### src/rtl/pipelined_rca_adder_if.sv
// Operand/result bus for pipelined_rca_adder.
// master: operand producer and result consumer (drives operands and out_ready).
// slave:  the adder itself.
interface pipelined_rca_adder_if #(
  parameter int unsigned WIDTH = 32
);
  logic             in_valid;
  logic             in_ready;
  logic [WIDTH-1:0] in_a;
  logic [WIDTH-1:0] in_b;
  logic             c_in;
  logic             sub;
  logic             out_valid;
  logic             out_ready;
  logic [WIDTH-1:0] sum;
  logic             c_out;
  logic             ovf;
  logic             busy;

  modport master (
    output in_valid, in_a, in_b, c_in, sub, out_ready,
    input  in_ready, out_valid, sum, c_out, ovf, busy
  );

  modport slave (
    input  in_valid, in_a, in_b, c_in, sub, out_ready,
    output in_ready, out_valid, sum, c_out, ovf, busy
  );
endinterface

### src/rtl/pipelined_rca_adder.sv
// Pipelined ripple-carry adder/subtractor. Each SEG-bit segment is one pipeline stage; the carry
// between segments is registered, and the not-yet-added operand segments travel alongside in
// skew registers. The final stage is the reset output register.
// Optional feature macro: RCA_SUB_EN (enables A-B through the sub input).
module pipelined_rca_adder #(
  parameter int unsigned WIDTH = 32,
  parameter int unsigned SEG   = 4
) (
  input logic                  clk,
  input logic                  rst_n,
  pipelined_rca_adder_if.slave bus
);

  localparam int unsigned STAGES = WIDTH / SEG;
  localparam int unsigned Last   = STAGES - 1;
  // Intermediate stages 0..STAGES-2; sized at least 1 so the single-stage build stays legal.
  localparam int unsigned Mid    = (STAGES > 1) ? STAGES - 1 : 1;
  localparam int unsigned CntW   = $clog2(STAGES + 1) + 1;

  logic             adv, accept, drain;
  logic [WIDTH-1:0] b_eff;
  logic             ci_eff;

  // Intermediate stage registers.
  logic [WIDTH-1:0] a_q  [Mid];
  logic [WIDTH-1:0] b_q  [Mid];
  logic [WIDTH-1:0] ps_q [Mid];
  logic [Mid-1:0]   cy_q;
  logic [Mid-1:0]   vld_q;

  // Per-stage inputs (from previous stage or the input boundary) and adder results.
  logic [WIDTH-1:0] src_a  [STAGES];
  logic [WIDTH-1:0] src_b  [STAGES];
  logic [WIDTH-1:0] src_s  [STAGES];
  logic [WIDTH-1:0] res_s  [STAGES];
  logic [SEG:0]     seg_sum[STAGES];
  logic [STAGES-1:0] src_c, src_v, res_c;
  logic             res_ovf;

  // Output (final stage) registers and in-flight counter.
  logic             out_valid_q;
  logic [WIDTH-1:0] sum_q;
  logic             c_out_q, ovf_q;
  logic [CntW-1:0]  cnt_q, cnt_d;

  assign adv    = !out_valid_q || bus.out_ready;
  assign accept = bus.in_valid && adv;
  assign drain  = out_valid_q && bus.out_ready;

  // Effective operands: subtract is A + ~B + 1, applied before stage 0.
  always_comb begin
    b_eff  = bus.in_b;
    ci_eff = bus.c_in;
`ifdef RCA_SUB_EN
    if (bus.sub) begin
      b_eff  = ~bus.in_b;
      ci_eff = 1'b1;
    end
`endif
  end

`ifndef RCA_SUB_EN
  logic unused_sub;
  assign unused_sub = bus.sub;
`endif

  // Per-stage segment add; stage k adds segment k onto the carry from stage k-1.
  always_comb begin
    src_a[0] = bus.in_a;
    src_b[0] = b_eff;
    src_s[0] = '0;
    src_c[0] = ci_eff;
    src_v[0] = accept;
    for (int k = 1; k < STAGES; k++) begin
      src_a[k] = a_q[k-1];
      src_b[k] = b_q[k-1];
      src_s[k] = ps_q[k-1];
      src_c[k] = cy_q[k-1];
      src_v[k] = vld_q[k-1];
    end
    for (int k = 0; k < STAGES; k++) begin
      seg_sum[k] = {1'b0, src_a[k][k*SEG +: SEG]} + {1'b0, src_b[k][k*SEG +: SEG]}
                 + {{SEG{1'b0}}, src_c[k]};
      res_s[k]   = src_s[k];
      res_s[k][k*SEG +: SEG] = seg_sum[k][SEG-1:0];
      res_c[k]   = seg_sum[k][SEG];
    end
    // Carry into the MSB is a^b^s at that bit; overflow is it XOR carry out.
    res_ovf = src_a[Last][WIDTH-1] ^ src_b[Last][WIDTH-1] ^ res_s[Last][WIDTH-1] ^ res_c[Last];
  end

  // In-flight beat count: accepted but not yet drained.
  always_comb begin
    cnt_d = cnt_q;
    case ({accept, drain})
      2'b10:   cnt_d = cnt_q + CntW'(1);
      2'b01:   cnt_d = cnt_q - CntW'(1);
      default: cnt_d = cnt_q;
    endcase
  end

  // Valid bits, counter and the output register (reset state).
  always_ff @(posedge clk or negedge rst_n) begin
    if (!rst_n) begin
      vld_q       <= '0;
      cnt_q       <= '0;
      out_valid_q <= 1'b0;
      sum_q       <= '0;
      c_out_q     <= 1'b0;
      ovf_q       <= 1'b0;
    end else begin
      cnt_q <= cnt_d;
      if (adv) begin
        for (int k = 0; k < STAGES - 1; k++) begin
          vld_q[k] <= src_v[k];
        end
        out_valid_q <= src_v[Last];
        // Bubbles leave the last result on the output pins.
        if (src_v[Last]) begin
          sum_q   <= res_s[Last];
          c_out_q <= res_c[Last];
          ovf_q   <= res_ovf;
        end
      end
    end
  end

  // Intermediate datapath; not reset, loaded only for valid beats.
  always_ff @(posedge clk) begin
    for (int k = 0; k < STAGES - 1; k++) begin
      if (adv && src_v[k]) begin
        a_q[k]  <= src_a[k];
        b_q[k]  <= src_b[k];
        ps_q[k] <= res_s[k];
        cy_q[k] <= res_c[k];
      end
    end
  end

  assign bus.in_ready  = adv;
  assign bus.out_valid = out_valid_q;
  assign bus.sum       = sum_q;
  assign bus.c_out     = c_out_q;
  assign bus.ovf       = ovf_q;
  assign bus.busy      = (cnt_q != '0);

endmodule

### src/flat_wrapper.sv
// flat-port wrapper written by rule: the top's interface ports become plain ports
module pipelined_rca_adder_flat 
#(
  parameter int unsigned WIDTH = 32,
  parameter int unsigned SEG   = 4
)
  (clk, rst_n, bus_in_valid, bus_in_a, bus_in_b, bus_c_in, bus_sub, bus_out_ready, bus_in_ready, bus_out_valid, bus_sum, bus_c_out, bus_ovf, bus_busy);
  pipelined_rca_adder_if #(.WIDTH(WIDTH)) bus_i ();
  input logic clk;
  input logic rst_n;
  input wire logic [$bits(bus_i.in_valid)-1:0] bus_in_valid;
  input wire logic [$bits(bus_i.in_a)-1:0] bus_in_a;
  input wire logic [$bits(bus_i.in_b)-1:0] bus_in_b;
  input wire logic [$bits(bus_i.c_in)-1:0] bus_c_in;
  input wire logic [$bits(bus_i.sub)-1:0] bus_sub;
  input wire logic [$bits(bus_i.out_ready)-1:0] bus_out_ready;
  output wire logic [$bits(bus_i.in_ready)-1:0] bus_in_ready;
  output wire logic [$bits(bus_i.out_valid)-1:0] bus_out_valid;
  output wire logic [$bits(bus_i.sum)-1:0] bus_sum;
  output wire logic [$bits(bus_i.c_out)-1:0] bus_c_out;
  output wire logic [$bits(bus_i.ovf)-1:0] bus_ovf;
  output wire logic [$bits(bus_i.busy)-1:0] bus_busy;
  assign bus_i.in_valid = bus_in_valid;
  assign bus_i.in_a = bus_in_a;
  assign bus_i.in_b = bus_in_b;
  assign bus_i.c_in = bus_c_in;
  assign bus_i.sub = bus_sub;
  assign bus_i.out_ready = bus_out_ready;
  assign bus_in_ready = bus_i.in_ready;
  assign bus_out_valid = bus_i.out_valid;
  assign bus_sum = bus_i.sum;
  assign bus_c_out = bus_i.c_out;
  assign bus_ovf = bus_i.ovf;
  assign bus_busy = bus_i.busy;
  pipelined_rca_adder #(.WIDTH(WIDTH), .SEG(SEG)) u_core (.clk(clk), .rst_n(rst_n), .bus(bus_i));
endmodule
### config.mk
export PLATFORM = asap7
export DESIGN_NAME = pipelined_rca_adder_flat
export DESIGN_NICKNAME = d
export VERILOG_FILES = /design/src/rtl/pipelined_rca_adder_if.sv /design/src/rtl/pipelined_rca_adder.sv /design/src/flat_wrapper.sv
export SDC_FILE = /design/constraint.sdc
export NUM_CORES = 1
export LEC_CHECK = 0
export BUFFER_PORTS_ARGS = -buffer_cell BUFx4_ASAP7_75t_R
export CORE_MARGIN = 1
export CORE_UTILIZATION = 50
export CORNER = BC
export CTS_CLUSTER_DIAMETER = 10
export CTS_CLUSTER_SIZE = 20
export DETAILED_ROUTE_END_ITERATION = 10
export GPL_TIMING_DRIVEN = 0
export PLACE_DENSITY = 0.7
export REMOVE_ABC_BUFFERS = 1
export SYNTH_ARGS = -nofsm -noshare
export SYNTH_HDL_FRONTEND = slang
export SYNTH_SLANG_ARGS = --single-unit
### constraint.sdc
# times in ps, capacitances in fF
create_clock -name clk -period 295 [get_ports clk]
set_clock_uncertainty 10 [all_clocks]
set_input_delay 59 -clock clk [delete_from_list [all_inputs] [get_ports clk]]
set_output_delay 59 -clock clk [all_outputs]
set_load 5 [all_outputs]
* Word-level counts from Yosys, hierarchy flattened
Memory sizes are Yosys's and may differ from the RTL's. A register that Yosys moved wholly into a read port is not among the register bits. Cells that the tools add are included. W data, S select, Z words.
Word-level totals: register bits after elaboration 54, memory bits (writable) 672, bits of input ports 70, output and inout bits 37, logic and storage cells 69, memories 3
Memory list:
- u_core.a_q | depth 7, bits a word 32, rd ports 7, clocked after memory_dff 0, write ports 7, RTL line pipelined_rca_adder.sv:25 | logic [WIDTH-1:0] a_q [Mid];
- u_core.b_q | depth 7, bits a word 32, rd ports 7, clocked after memory_dff 0, write ports 7, RTL line pipelined_rca_adder.sv:26 | logic [WIDTH-1:0] b_q [Mid];
- u_core.ps_q | depth 7, bits a word 32, rd ports 7, clocked after memory_dff 1, write ports 7, RTL line pipelined_rca_adder.sv:27 | logic [WIDTH-1:0] ps_q [Mid];
Operators by class: add/sub/neg operators 18, equal/unequal tests 2, multiplexer cells 15, bitwise gates (word level) 3, reduce and logical (&&, ||, !) cells 15
Operator list (count):
- $add A4 B4 Y5 | 8
- $add A5 B1 Y5 | 8
- $mux W1 | 14
- $pmux W5 S2 | 1
- $logic_and A1 B1 Y1 | 9
- $add A5 B1 Y5 const B | 1
- $reduce_bool A5 Y1 | 1
- $sub A5 B1 Y5 const B | 1
- $xor A1 B1 Y1 | 3
- $eq A2 B1 Y1 const B | 1
- $eq A2 B2 Y1 const B | 1
- $logic_not A1 Y1 | 2
- $reduce_and A2 Y1 | 1
- $reduce_bool A2 Y1 | 1
- $logic_or A1 B1 Y1 | 1

* Logic depth before layout (Yosys ltp)
Gate-level depths: netlist of the first run.
depth after elaboration 6, gate-level depth with buffers 9, mapped depth without buffers 9

* Worst setup path before layout of the first run
Ideal clock, no wire load.
kind input -> register, start point input port bus_out_ready, end point register u_core.cnt_q[3], arrival 214.3 ps, required time 270.3 ps, slack 56.0 ps, stages 9, buffers on the path 0, path through INVx1 OR3x1 INVx1 FAx1 INVx1 FAx1 NOR2x1 AO21x1 XNOR2x2
On the way: word-level cells in the longest chain between the ends 4, elaborated cells between the ends (all ways) 7, classes of those cells eq/ne (2); mux (1); reduce/logical (4)
Ends and longest elaborated chain:
- from (decl) | RTL line flat_wrapper.sv:16 | input wire logic [$bits(bus_i.out_ready)-1:0] bus_out_ready;
- $logic_or A1 B1 Y1 | RTL line pipelined_rca_adder.sv:46 | assign adv = !out_valid_q || bus.out_ready;
- $logic_and A1 B1 Y1 | RTL line pipelined_rca_adder.sv:47 | assign accept = bus.in_valid && adv;
- $eq A2 B1 Y1 or $eq A2 B2 Y1 (tied branches) | RTL line pipelined_rca_adder.sv:95 | case ({accept, drain})
- $pmux W5 S2 or $reduce_bool A2 Y1 (tied branches)
- to (signal assigned) | RTL line pipelined_rca_adder.sv:112 | cnt_q <= cnt_d;
- to (decl) | RTL line pipelined_rca_adder.sv:44 | logic [CntW-1:0] cnt_q, cnt_d;
Several ways; a longest one is shown, not always the timed one. A chain may end at the register's enable or synchronous reset.

==> impl_metrics.yaml, run 1 <==
drt:
  wl_um: 2930
  dr_total_vias: 11400
  dr.first_iter.drc_count: 237
  vias_per_cell: 6.36
  drc: 0
  wl_per_cell_um: 1.63
  firstDrtPassIters: 6
  antenna_left: 0
setup_path:
  r2r_end: "u_core.a_q[1][19]"
  end_kind: "flip-flop"
  cp-startpoint: "u_core.bus.out_valid"
  critPathMostFrequentCell: "BUFx16f"
  r2r_cells: 6
  worstPathMaxFanout: 70
  arrival_ps: 336
  path_class: "flip-flop to flip-flop"
  worst_path_max_delay_cell: "DFFASRHQNx1"
  r2r_setup_slack_ps: 10
  rr_startpoint: "u_core.bus.out_valid"
  critical-path-max-stage-delay_ps: 59
  path_cells: "NOR2x2 > CKINVDCx8 > NAND2x2 > BUFx16f > BUFx16f > AOI21x1"
  critPathRequiredTime_ps: 346
  cp-start-kind: "flip-flop"
grt:
  grt_overflow: 0
  grt_pass1_wl_um: 5030
  grt_max_degree: 110
  track_usage_pct: 6.87
  grt_pass1_vias: 10800
clock_network:
  clock_sinks: 390
  clk_path_buf_depth: 3
  path_clk_slew_ps: 18
  cts_root_buf: "BUFx4"
  numCtsBuffers: 23
  cts_tree: "built"
  htreeDepth: 1
  clk_latency_ps: 75
floorplanning:
  die_height_um: 22.9
  initial_core_util_pct: 50.4
  die-area_um2: 526
  core_area_um2: 434
  num_rows: 77
  die_w_um: 22.9
  ios: 107
timing:
  fin_hold_ws_ps: 11.5
  setup_viol: 0
  slew_viol_final: 0
  period_needed_ps: 285
  fmax_mhz: 3510
  worst_pin_slew_ps: 197
  hold_violations: 0
  finalCritPeriodShare_pct: 96.6
  rsz0062_at_grt: "no"
  max_slew_margin_pct: 38.3
  fin_setup_tns_ps: 0
yosys:
  synth_top_area_share_pct: 45.7
  ys_seq_area_share_pct: 53.8
  ys_types: 27
  synth_area_um2: 219
  synth_warnings: 2
  yosys.area.top_type: "DFFHQNx1"
  syn-instance-count: 1419
  ys_ff_latch: 390
  syn_area_per_cell_um2: 0.154
  ys_top_cells_by_area: "DFFHQNx1 46%, AOI21x1 13%, DFFASRHQNx1 8.1%"
power_and_ir_drop:
  peakVddDrop_mv: 10.5
  cellPowerDensity_mw_per_mm2: 33800
  p_leak_nw: 147
placement:
  port_buffers: 105
  globalplace.congestion: 0.532
  place_inst: 1643
  dpl_cell_area_um2: 229
  dpl.hpwl_um: 2000
min_path:
  worstHoldStart: "bus_in_b[3]"
  hold_depth: 3
  holdPathEnd: "u_core.cy_q[0]"
  hold_path_class: "primary input to flip-flop"
cells_and_area:
  final_util_pct: 55.9
  fill_cells: 2096
  seqCellArea_um2: 118
  antennaDiodeCount: 0
  drive_gt1_share_pct: 35.0
  nets: 1726
  multi_input_area_um2: 88.9
  layoutNonFillerInstCount: 1792
  area_growth_pct: 10.8
  stdcell_area_um2: 243
run_status:
  status: "finished, final reports clean"
run:
  drv_cap: 0
## sequential cells by signal (all words and copies together), names as in the netlist
register              cells
u_core.vld_q              7
u_core.cy_q               7
u_core.bus.out_valid      1
u_core.bus.ovf            1
u_core.a_q              112
u_core.cnt_q              5
u_core.ps_q             112
u_core.bus.sum           32
u_core.b_q              112
u_core.bus.c_out          1
## where the power goes
group | total (W) | switching (W) | internal (W) | leakage (nW)
combinational | 0.00310 | 0.00158 | 0.00152 | 88.0
sequential | 0.00415 | 0.000619 | 0.00353 | 54.9
clock | 0.000964 | 0.000591 | 0.000373 | 3.80
## cell usage in the layout, fill, tap and decap left out, drive strengths merged
master,count
DFFHQN,343
BUF,256
AOI21,246
AND2,200
INV,89
AO21,73
NAND2,68
NOR2,68
OA21,64
AND3,59
DFFASRHQN,47
TIEHI,47
FA,26
XNOR2,20
MAJ,16
OAI21,6
OR2,6
AND5,2
CKINVDC,1
OR3,1
## cells by family (layout without fill, tap and decap cells)
logic type | count (synthesis) | after routing | synth area share (%)
compound gates | 389 | 389 | 19.3
xor+xnor | 20 | 20 | 1.46
fa+ha+maj | 42 | 42 | 3.38
buf+inv | 174 | 346 | 5.78
flops | 390 | 390 | 53.8
other cells | 1 | 47 | 0.0200
simple gates | 403 | 404 | 16.2
## how the worst max path moves through the flow
stage	endpoint	slack [ps]
5_1_grt	u_core.ps_q[6][18]	0.4
3_5_place_dp	u_core.b_q[0][20]	-71
3_3_place_gp	u_core.ps_q[1][7]	-189
2_1_floorplan	u_core.ps_q[1][7]	-104
6_report	u_core.a_q[1][19]	10
4_1_cts	bus_in_ready	6
## critical path: cells and delay by family (launching register included)
kind	cells	cell delay, ps
AO/OA/AOI/OAI	1	13
buffers and inverters	3	69
flip-flops	1	59
AND/OR/NAND/NOR	2	69
## cell type report
cell class | count | area share, %
flip-flops and latches | 390 | 48.5
multi-input cells | 855 | 36.6
repair buffers | 225 | 8.52
well taps | 154 | 1.85
clock buffers | 31 | 1.81
inverters | 88 | 1.71
tie cells | 47 | 0.847
clock inverters | 2 | 0.0901
## metal layers
layer	routed length, um	vias to the layer above	global-route usage [%]
M5	92	0	1.75
M3	1330	306	13.0
M6	0	0	0
M4	151	83	1.35
M2	1350	6118	17.6
M1	-	4883	-
M7	0	-	0
## metrics by stage
step / power (W) / setup slack (ps)
final: 0.00822 / 10.2
after global placement: 0.00730 / -189
after global routing: 0.00852 / 0.441
after detailed placement: 0.00735 / -71.0
after CTS: 0.00829 / 6.06
after floorplan: 0.00683 / -104
## synth_stat cells
master and instances:
INVx1 87, OA21x2 64, BUFx3 10, AO21x2 2, OR2x2 6, OAI21x1 6, OR3x1 1, DFFASRHQNx1 47
BUFx2 46, MAJx2 16, BUFx12f 3, AND2x4 1, BUFx4f 6, AOI21x1 246, FAx1 26, NOR2x1 65
AND3x1 59, AND5x1 2, AO21x1 71, XNOR2x2 20, AND2x2 198, NAND2x1 68, INVx3 1, NOR2x2 3
BUFx6f 21, DFFHQNx1 343, TIEHIx1 1
## what timing repair did
action / CTS / global route
setup buffers: 3 / 0
resized for setup: 5 / 5
hold endpoints to repair: 103 / 12
setup endpoints to repair: 114 / 45
hold buffers: 101 / 11
pin swaps: 1 / 1
gates cloned: 0 / 1
No activity file was read; power rests on OpenSTA's default activity.
==> inputs of run 2 (changes only) <==
- RECOVER_POWER: default -> 100
==> run 2 against run 1 <==
Effect of this change: via count is the same; die area stayed put; sequential cell count stayed put; clock power barely moved; core utilization barely moved; setup slack is essentially flat; critical path type unchanged; largest power group unchanged.
==> impl_metrics.yaml, run 2 (same netlist as run 1, synthesis figures left out) <==
clock_network:
  path_clk_slew_ps: 18
  clk_path_buf_depth: 3
  numCtsBuffers: 23
  clk_latency_ps: 75
  cts_tree: "built"
  clock_sinks: 390
  htreeDepth: 1
  cts_root_buf: "BUFx4"
floorplanning:
  core_area_um2: 434
  ios: 107
  die-area_um2: 526
  num_rows: 77
  initial_core_util_pct: 50.4
  die_w_um: 22.9
  die_height_um: 22.9
drt:
  drc: 0
  vias_per_cell: 6.36
  wl_um: 2930
  dr.first_iter.drc_count: 237
  antenna_left: 0
  dr_total_vias: 11400
  wl_per_cell_um: 1.63
  firstDrtPassIters: 6
placement:
  globalplace.congestion: 0.532
  port_buffers: 105
  dp_slack_ps: -71.0
  place_inst: 1643
  dpl.hpwl_um: 2000
cells_and_area:
  nets: 1726
  layout_common_cells: "343 x DFFHQNx1, 246 x AOI21x1, 198 x AND2x2"
  layoutNonFillerInstCount: 1792
  final_common_cell: "DFFHQNx1"
  top_regs: "u_core.a_q x112, u_core.b_q x112, u_core.ps_q x112"
  antennaDiodeCount: 0
  area_growth_pct: 10.8
  drive_gt1_share_pct: 35.0
min_path:
  worstHoldStart: "bus_in_b[3]"
  hold_path_class: "primary input to flip-flop"
  holdPathEnd: "u_core.cy_q[0]"
  hold_depth: 3
setup_path:
  worstPathMaxFanout: 70
  arrival_ps: 336
  path_class: "flip-flop to flip-flop"
  critPathRequiredTime_ps: 346
  critical-path-max-stage-delay_ps: 59
  critPathMostFrequentCell: "BUFx16f"
  r2r_end: "u_core.a_q[1][19]"
  r2r_setup_slack_ps: 10
  r2r_cells: 6
  cp-start-kind: "flip-flop"
  worst_path_max_delay_cell: "DFFASRHQNx1"
  rr_startpoint: "u_core.bus.out_valid"
  end_kind: "flip-flop"
  path_cells: "NOR2x2 > CKINVDCx8 > NAND2x2 > BUFx16f > BUFx16f > AOI21x1"
grt:
  grt_pass1_vias: 10800
  track_usage_pct: 6.87
  grt_max_degree: 110
  grt_overflow: 0
  grt_pass1_wl_um: 5030
timing:
  finalCritPeriodShare_pct: 96.6
  fin_hold_ws_ps: 11.5
  slew_viol_final: 0
  period_needed_ps: 285
  max_slew_margin_pct: 38.3
  hold_violations: 0
  setup_slack_ps: 10.2
  worst_pin_slew_ps: 197
  fmax_mhz: 3510
  rsz0062_at_grt: "no"
  setup_viol: 0
power_and_ir_drop:
  peakVddDrop_mv: 10.5
  cellPowerDensity_mw_per_mm2: 33800
  power_w: 0.00822
  p_leak_nw: 147
run:
  drv_cap: 0
run_status:
  status: "finished, final reports clean"
==> run 2: cell count changes in the layout (fill, tap and decap cells not counted) <==
cell and change:
BUFx4 -1, AND2x6 -1, BUFx2 +1, AND2x4 +1
==> run 2: repair_timing <==
item | in CTS | in global routing
setup buffers | 3 | 0
pin swaps | 1 | 1
gates cloned | 0 | 1
hold buffers | 101 | 11
setup endpoints to repair | 114 | 45
resized for setup | 5 | 5
endpoints found under the hold margin | 103 | 12
==> run 2: worst max-delay path by stage <==
stage / endpoint / start / cells after the start / slack (ps)
after floorplan: u_core.ps_q[1][7] / u_core.bus.out_valid / 4 / -104
after global placement: u_core.ps_q[1][7] / bus_out_ready / 5 / -189
after detailed placement: u_core.b_q[0][20] / bus_out_ready / 6 / -71
after CTS: bus_in_ready / u_core.bus.out_valid / 3 / 6
after global routing: u_core.ps_q[6][18] / u_core.bus.out_valid / 6 / 0.4
final: u_core.a_q[1][19] / u_core.bus.out_valid / 6 / 10
==> run 2: report_power, final <==
group / switching, W / internal, W / leakage [nW]
Sequential: 0.000619 / 0.00353 / 54.9
Combinational: 0.00158 / 0.00152 / 87.9
Clock: 0.000591 / 0.000373 / 3.80
Total: 0.00279 / 0.00542 / 147
==> run 2: cell type report <==
class / count / area (um2)
timing repair buffer: 225 / 20.7
tie: 47 / 2.06
clock buffer: 31 / 4.39
clock inverter: 2 / 0.219
tap: 154 / 4.49
inverter: 88 / 4.14
fill: 2097 / 192
multi-input combinational: 855 / 88.9
sequential: 390 / 118
==> run 2: stage by stage <==
stage | area [um2] | util (%) | setup TNS (ps)
6_report | 243 | 55.9 | 0
2_1_floorplan | 212 | - | -4164
4_1_cts | 242 | 55.6 | 0
3_5_place_dp | 229 | 52.7 | -5293
5_1_grt | 243 | 55.9 | 0
3_3_place_gp | 227 | 52.4 | -14612
==> run 2: critical path, delay by kind of cell, from the launching register on <==
kind | cells | cell delay (ps)
flip-flops | 1 | 59
AO/OA/AOI/OAI | 1 | 13
AND/OR/NAND/NOR | 2 | 69
buffers and inverters | 3 | 69
==> run 2: metal layers <==
layer	global-route usage (%)	wire length (um)	up-vias
M3	13.0	1330	306
M7	0	0	-
M2	17.6	1350	6118
M5	1.75	92	0
M1	-	-	4883
M6	0	0	0
M4	1.35	151	83
==> inputs of run 3 (changes only) <==
- ABC_AREA: default -> 1
- CORE_MARGIN: 1 -> 3
- SLEW_MARGIN: default -> 20
==> run 3 against run 2 <==
Effect of this change: combinational power grew 7.7%; non-clock buffer count grew 7; global-route usage shrank 1.4 points; via count grew 5.4%; fmax grew 1.1%; first-iteration DRC count shrank 6.8%; total power grew 1.3%; design area rose by 1.1%; sequential cell count unchanged; register-to-register slack better by 8 ps; synthesized cell count is 10% higher.
==> impl_metrics.yaml, run 3 <==
run_status:
  status: "finished, final reports clean"
power_and_ir_drop:
  power_switching_w: 0.00290
  p_sw_share_pct: 34.8
  pwr-share-comb_pct: 40.2
  clkPwrFrac_pct: 11.6
  p_int_w: 0.00543
  peakVddDrop_mv: 11.4
  cellPowerDensity_mw_per_mm2: 33900
  seq_power_share_pct: 48.2
  p_leak_nw: 136
drt:
  dr.first_iter.drc_count: 221
  dr_total_vias: 12000
  firstDrtPassIters: 4
  vias_per_cell: 6.17
  wl_per_cell_um: 1.71
  drc: 0
  wl_um: 3320
  antenna_left: 0
floorplanning:
  die_height_um: 27.0
  die_w_um: 27.0
  num_rows: 76
  core_area_um2: 429
  initial_core_util_pct: 51.3
  ios: 107
  die-area_um2: 727
cells_and_area:
  nets: 1882
  drive_gt1_share_pct: 20.5
  top_regs: "u_core.a_q x112, u_core.b_q x112, u_core.ps_q x112"
  fill_cells: 2208
  seqCellArea_um2: 118
  layout_common_cells: "383 x AO21x1, 343 x DFFHQNx1, 267 x NOR2x1"
  multi_input_area_um2: 83.7
  final_common_cell: "AO21x1"
  antennaDiodeCount: 0
  area_growth_pct: 11.6
  stdcell_area_um2: 245
timing:
  fin_setup_tns_ps: 0
  period_needed_ps: 282
  hold_violations: 0
  setup_viol: 0
  rsz0062_at_grt: "yes"
  slew_viol_final: 0
  setup_slack_ps: 13.3
  worst_pin_slew_ps: 176
  fin_hold_ws_ps: 5.02
  max_slew_margin_pct: 44.9
  fmax_mhz: 3550
  finalCritPeriodShare_pct: 95.5
run:
  drv_cap: 0
placement:
  dpl_cell_area_um2: 232
  port_buffers: 105
  globalplace.congestion: 0.511
  dpl.hpwl_um: 2300
  dp_slack_ps: -101
yosys:
  ys.flop_type: "DFFHQNx1"
  ys_types: 28
  synth_common_cells: "383 x AO21x1, 343 x DFFHQNx1, 266 x NOR2x1"
  yosys.area.top_type: "DFFHQNx1"
  synth_warnings: 2
  yosysMostFrequentCell: "AO21x1"
  synth_top_area_share_pct: 45.5
  ys_seq_area_share_pct: 53.6
  async_reset_ff_share_pct: 12.1
  synth_area_um2: 220
  ys_ff_latch: 390
  ys_top_cells_by_area: "DFFHQNx1 46%, AO21x1 15%, NOR2x1 11%"
  syn-instance-count: 1567
  syn_area_per_cell_um2: 0.140
grt:
  grt_pass1_wl_um: 5430
  grt_overflow: 0
  grt_max_degree: 69
  grt_pass1_vias: 11300
  track_usage_pct: 5.43
setup_path:
  worst_path_max_delay_cell: "DFFASRHQNx1"
  cp.buffers_inverters: 2
  path_cells: "INVx1 > OR5x1 > BUFx4"
  critPathRequiredTime_ps: 226
  arrival_ps: 213
  critical-path-max-stage-delay_ps: 59
  critical-path-top-delay-family: "flip-flops"
  cp-start-kind: "flip-flop"
  end_kind: "output port"
  path_class: "flip-flop to output port"
  worstPathMaxFanout: 5
clock_network:
  clk_latency_ps: 76
  cts_root_buf: "BUFx4"
  clk_path_buf_depth: 3
  path_clk_slew_ps: 18
  cts_tree: "built"
  clock_sinks: 390
  htreeDepth: 1
  numCtsBuffers: 23
min_path:
  hold_path_class: "primary input to flip-flop"
==> run 3: cell types whose count changed in the layout (fill, tap and decap cells not counted), moves of 7 or more <==
cell / change
AND3x1: -58
NOR2x1: +204
OA21x2: -58
OAI21x1: +59
XNOR2x2: -20
XOR2x2: +18
AND2x2: -140
AOI22x1: +7
INVx1: +133
AO21x1: +312
AOI21x1: -241
MAJx2: -10
NAND2x1: -59
==> run 3: power groups by stage <==
stage	logic, W	registers [W]	clock network [W]
finish	0.00334	0.00401	0.000967
global route	0.00353	0.00406	0.00104
CTS	0.00337	0.00402	0.000987
detailed placement	0.00332	0.00410	0
global placement	0.00326	0.00409	0
floorplan	0.00282	0.00405	0
==> run 3: cell families after synthesis <==
kind of cell    Yosys count  synth area share (%)
flops                   390                  53.6
compound gates          468                  19.8
xor+xnor                 18                  1.31
other cells               1                0.0199
simple gates            345                  14.1
buf+inv                 313                  8.38
fa+ha+maj                32                  2.77
==> run 3: metal layers <==
metal,wire length (um),track usage [%],vias up
M1,-,-,5227
M2,1450,13.0,6356
M3,1490,10.2,333
M4,239,1.61,84
M5,144,1.78,2
M6,0,0,0
M7,0,0,-
==> run 3: final timing paths <==
kind	start	cells past startpoint	end	slack (ps)
min in group asynchronous	rst_n	3	u_core.bus.sum[23]	15
max reg2reg	u_core.bus.out_valid	8	u_core.ps_q[2][0]	18
min reg2reg	u_core.a_q[3][22]	1	u_core.a_q[4][22]	18
max in group asynchronous	rst_n	4	u_core.bus.sum[30]	199
max	u_core.cnt_q[2]	3	bus_busy	13
min	bus_in_b[24]	3	u_core.b_q[0][24]	5
==> run 3: worst reg2reg max path: stages (launching register included) <==
cell         delay, ps
DFFASRHQNx1         51
NOR2x2              11
BUFx6f              17
BUFx3               22
NOR2x1              41
INVx3               47
BUFx16f             34
NOR2x1              20
AO21x1              13
==> run 3: cell type report <==
| type | count | area share, % |
|---|---|---|
| clock buffer | 31 | 1.79 |
| clock inverter | 2 | 0.0891 |
| inverter | 227 | 4.24 |
| multi-input combinational | 865 | 34.1 |
| sequential | 390 | 48.0 |
| tap | 152 | 1.81 |
| tie | 47 | 0.838 |
| timing repair buffer | 232 | 9.07 |
==> run 3: through the flow <==
| step | instances | utilization [%] | power [W] |
|---|---|---|---|
| 2_1_floorplan | 1527 | - | 0.00687 |
| 3_3_place_gp | 1784 | 53.3 | 0.00735 |
| 3_5_place_dp | 1795 | 54.0 | 0.00742 |
| 4_1_cts | 1932 | 56.9 | 0.00838 |
| 5_1_grt | 1946 | 57.2 | 0.00863 |
| 6_report | 1946 | 57.2 | 0.00832 |
==> run 3: what timing repair did <==
item                                   in CTS  in global routing
setup buffers                               5                  0
endpoints found under the hold margin     104                 13
cloned                                      1                  1
resized for setup                           8                  5
hold buffers                               98                 13
setup endpoints to repair                 113                 42
pin swaps                                   2                  0
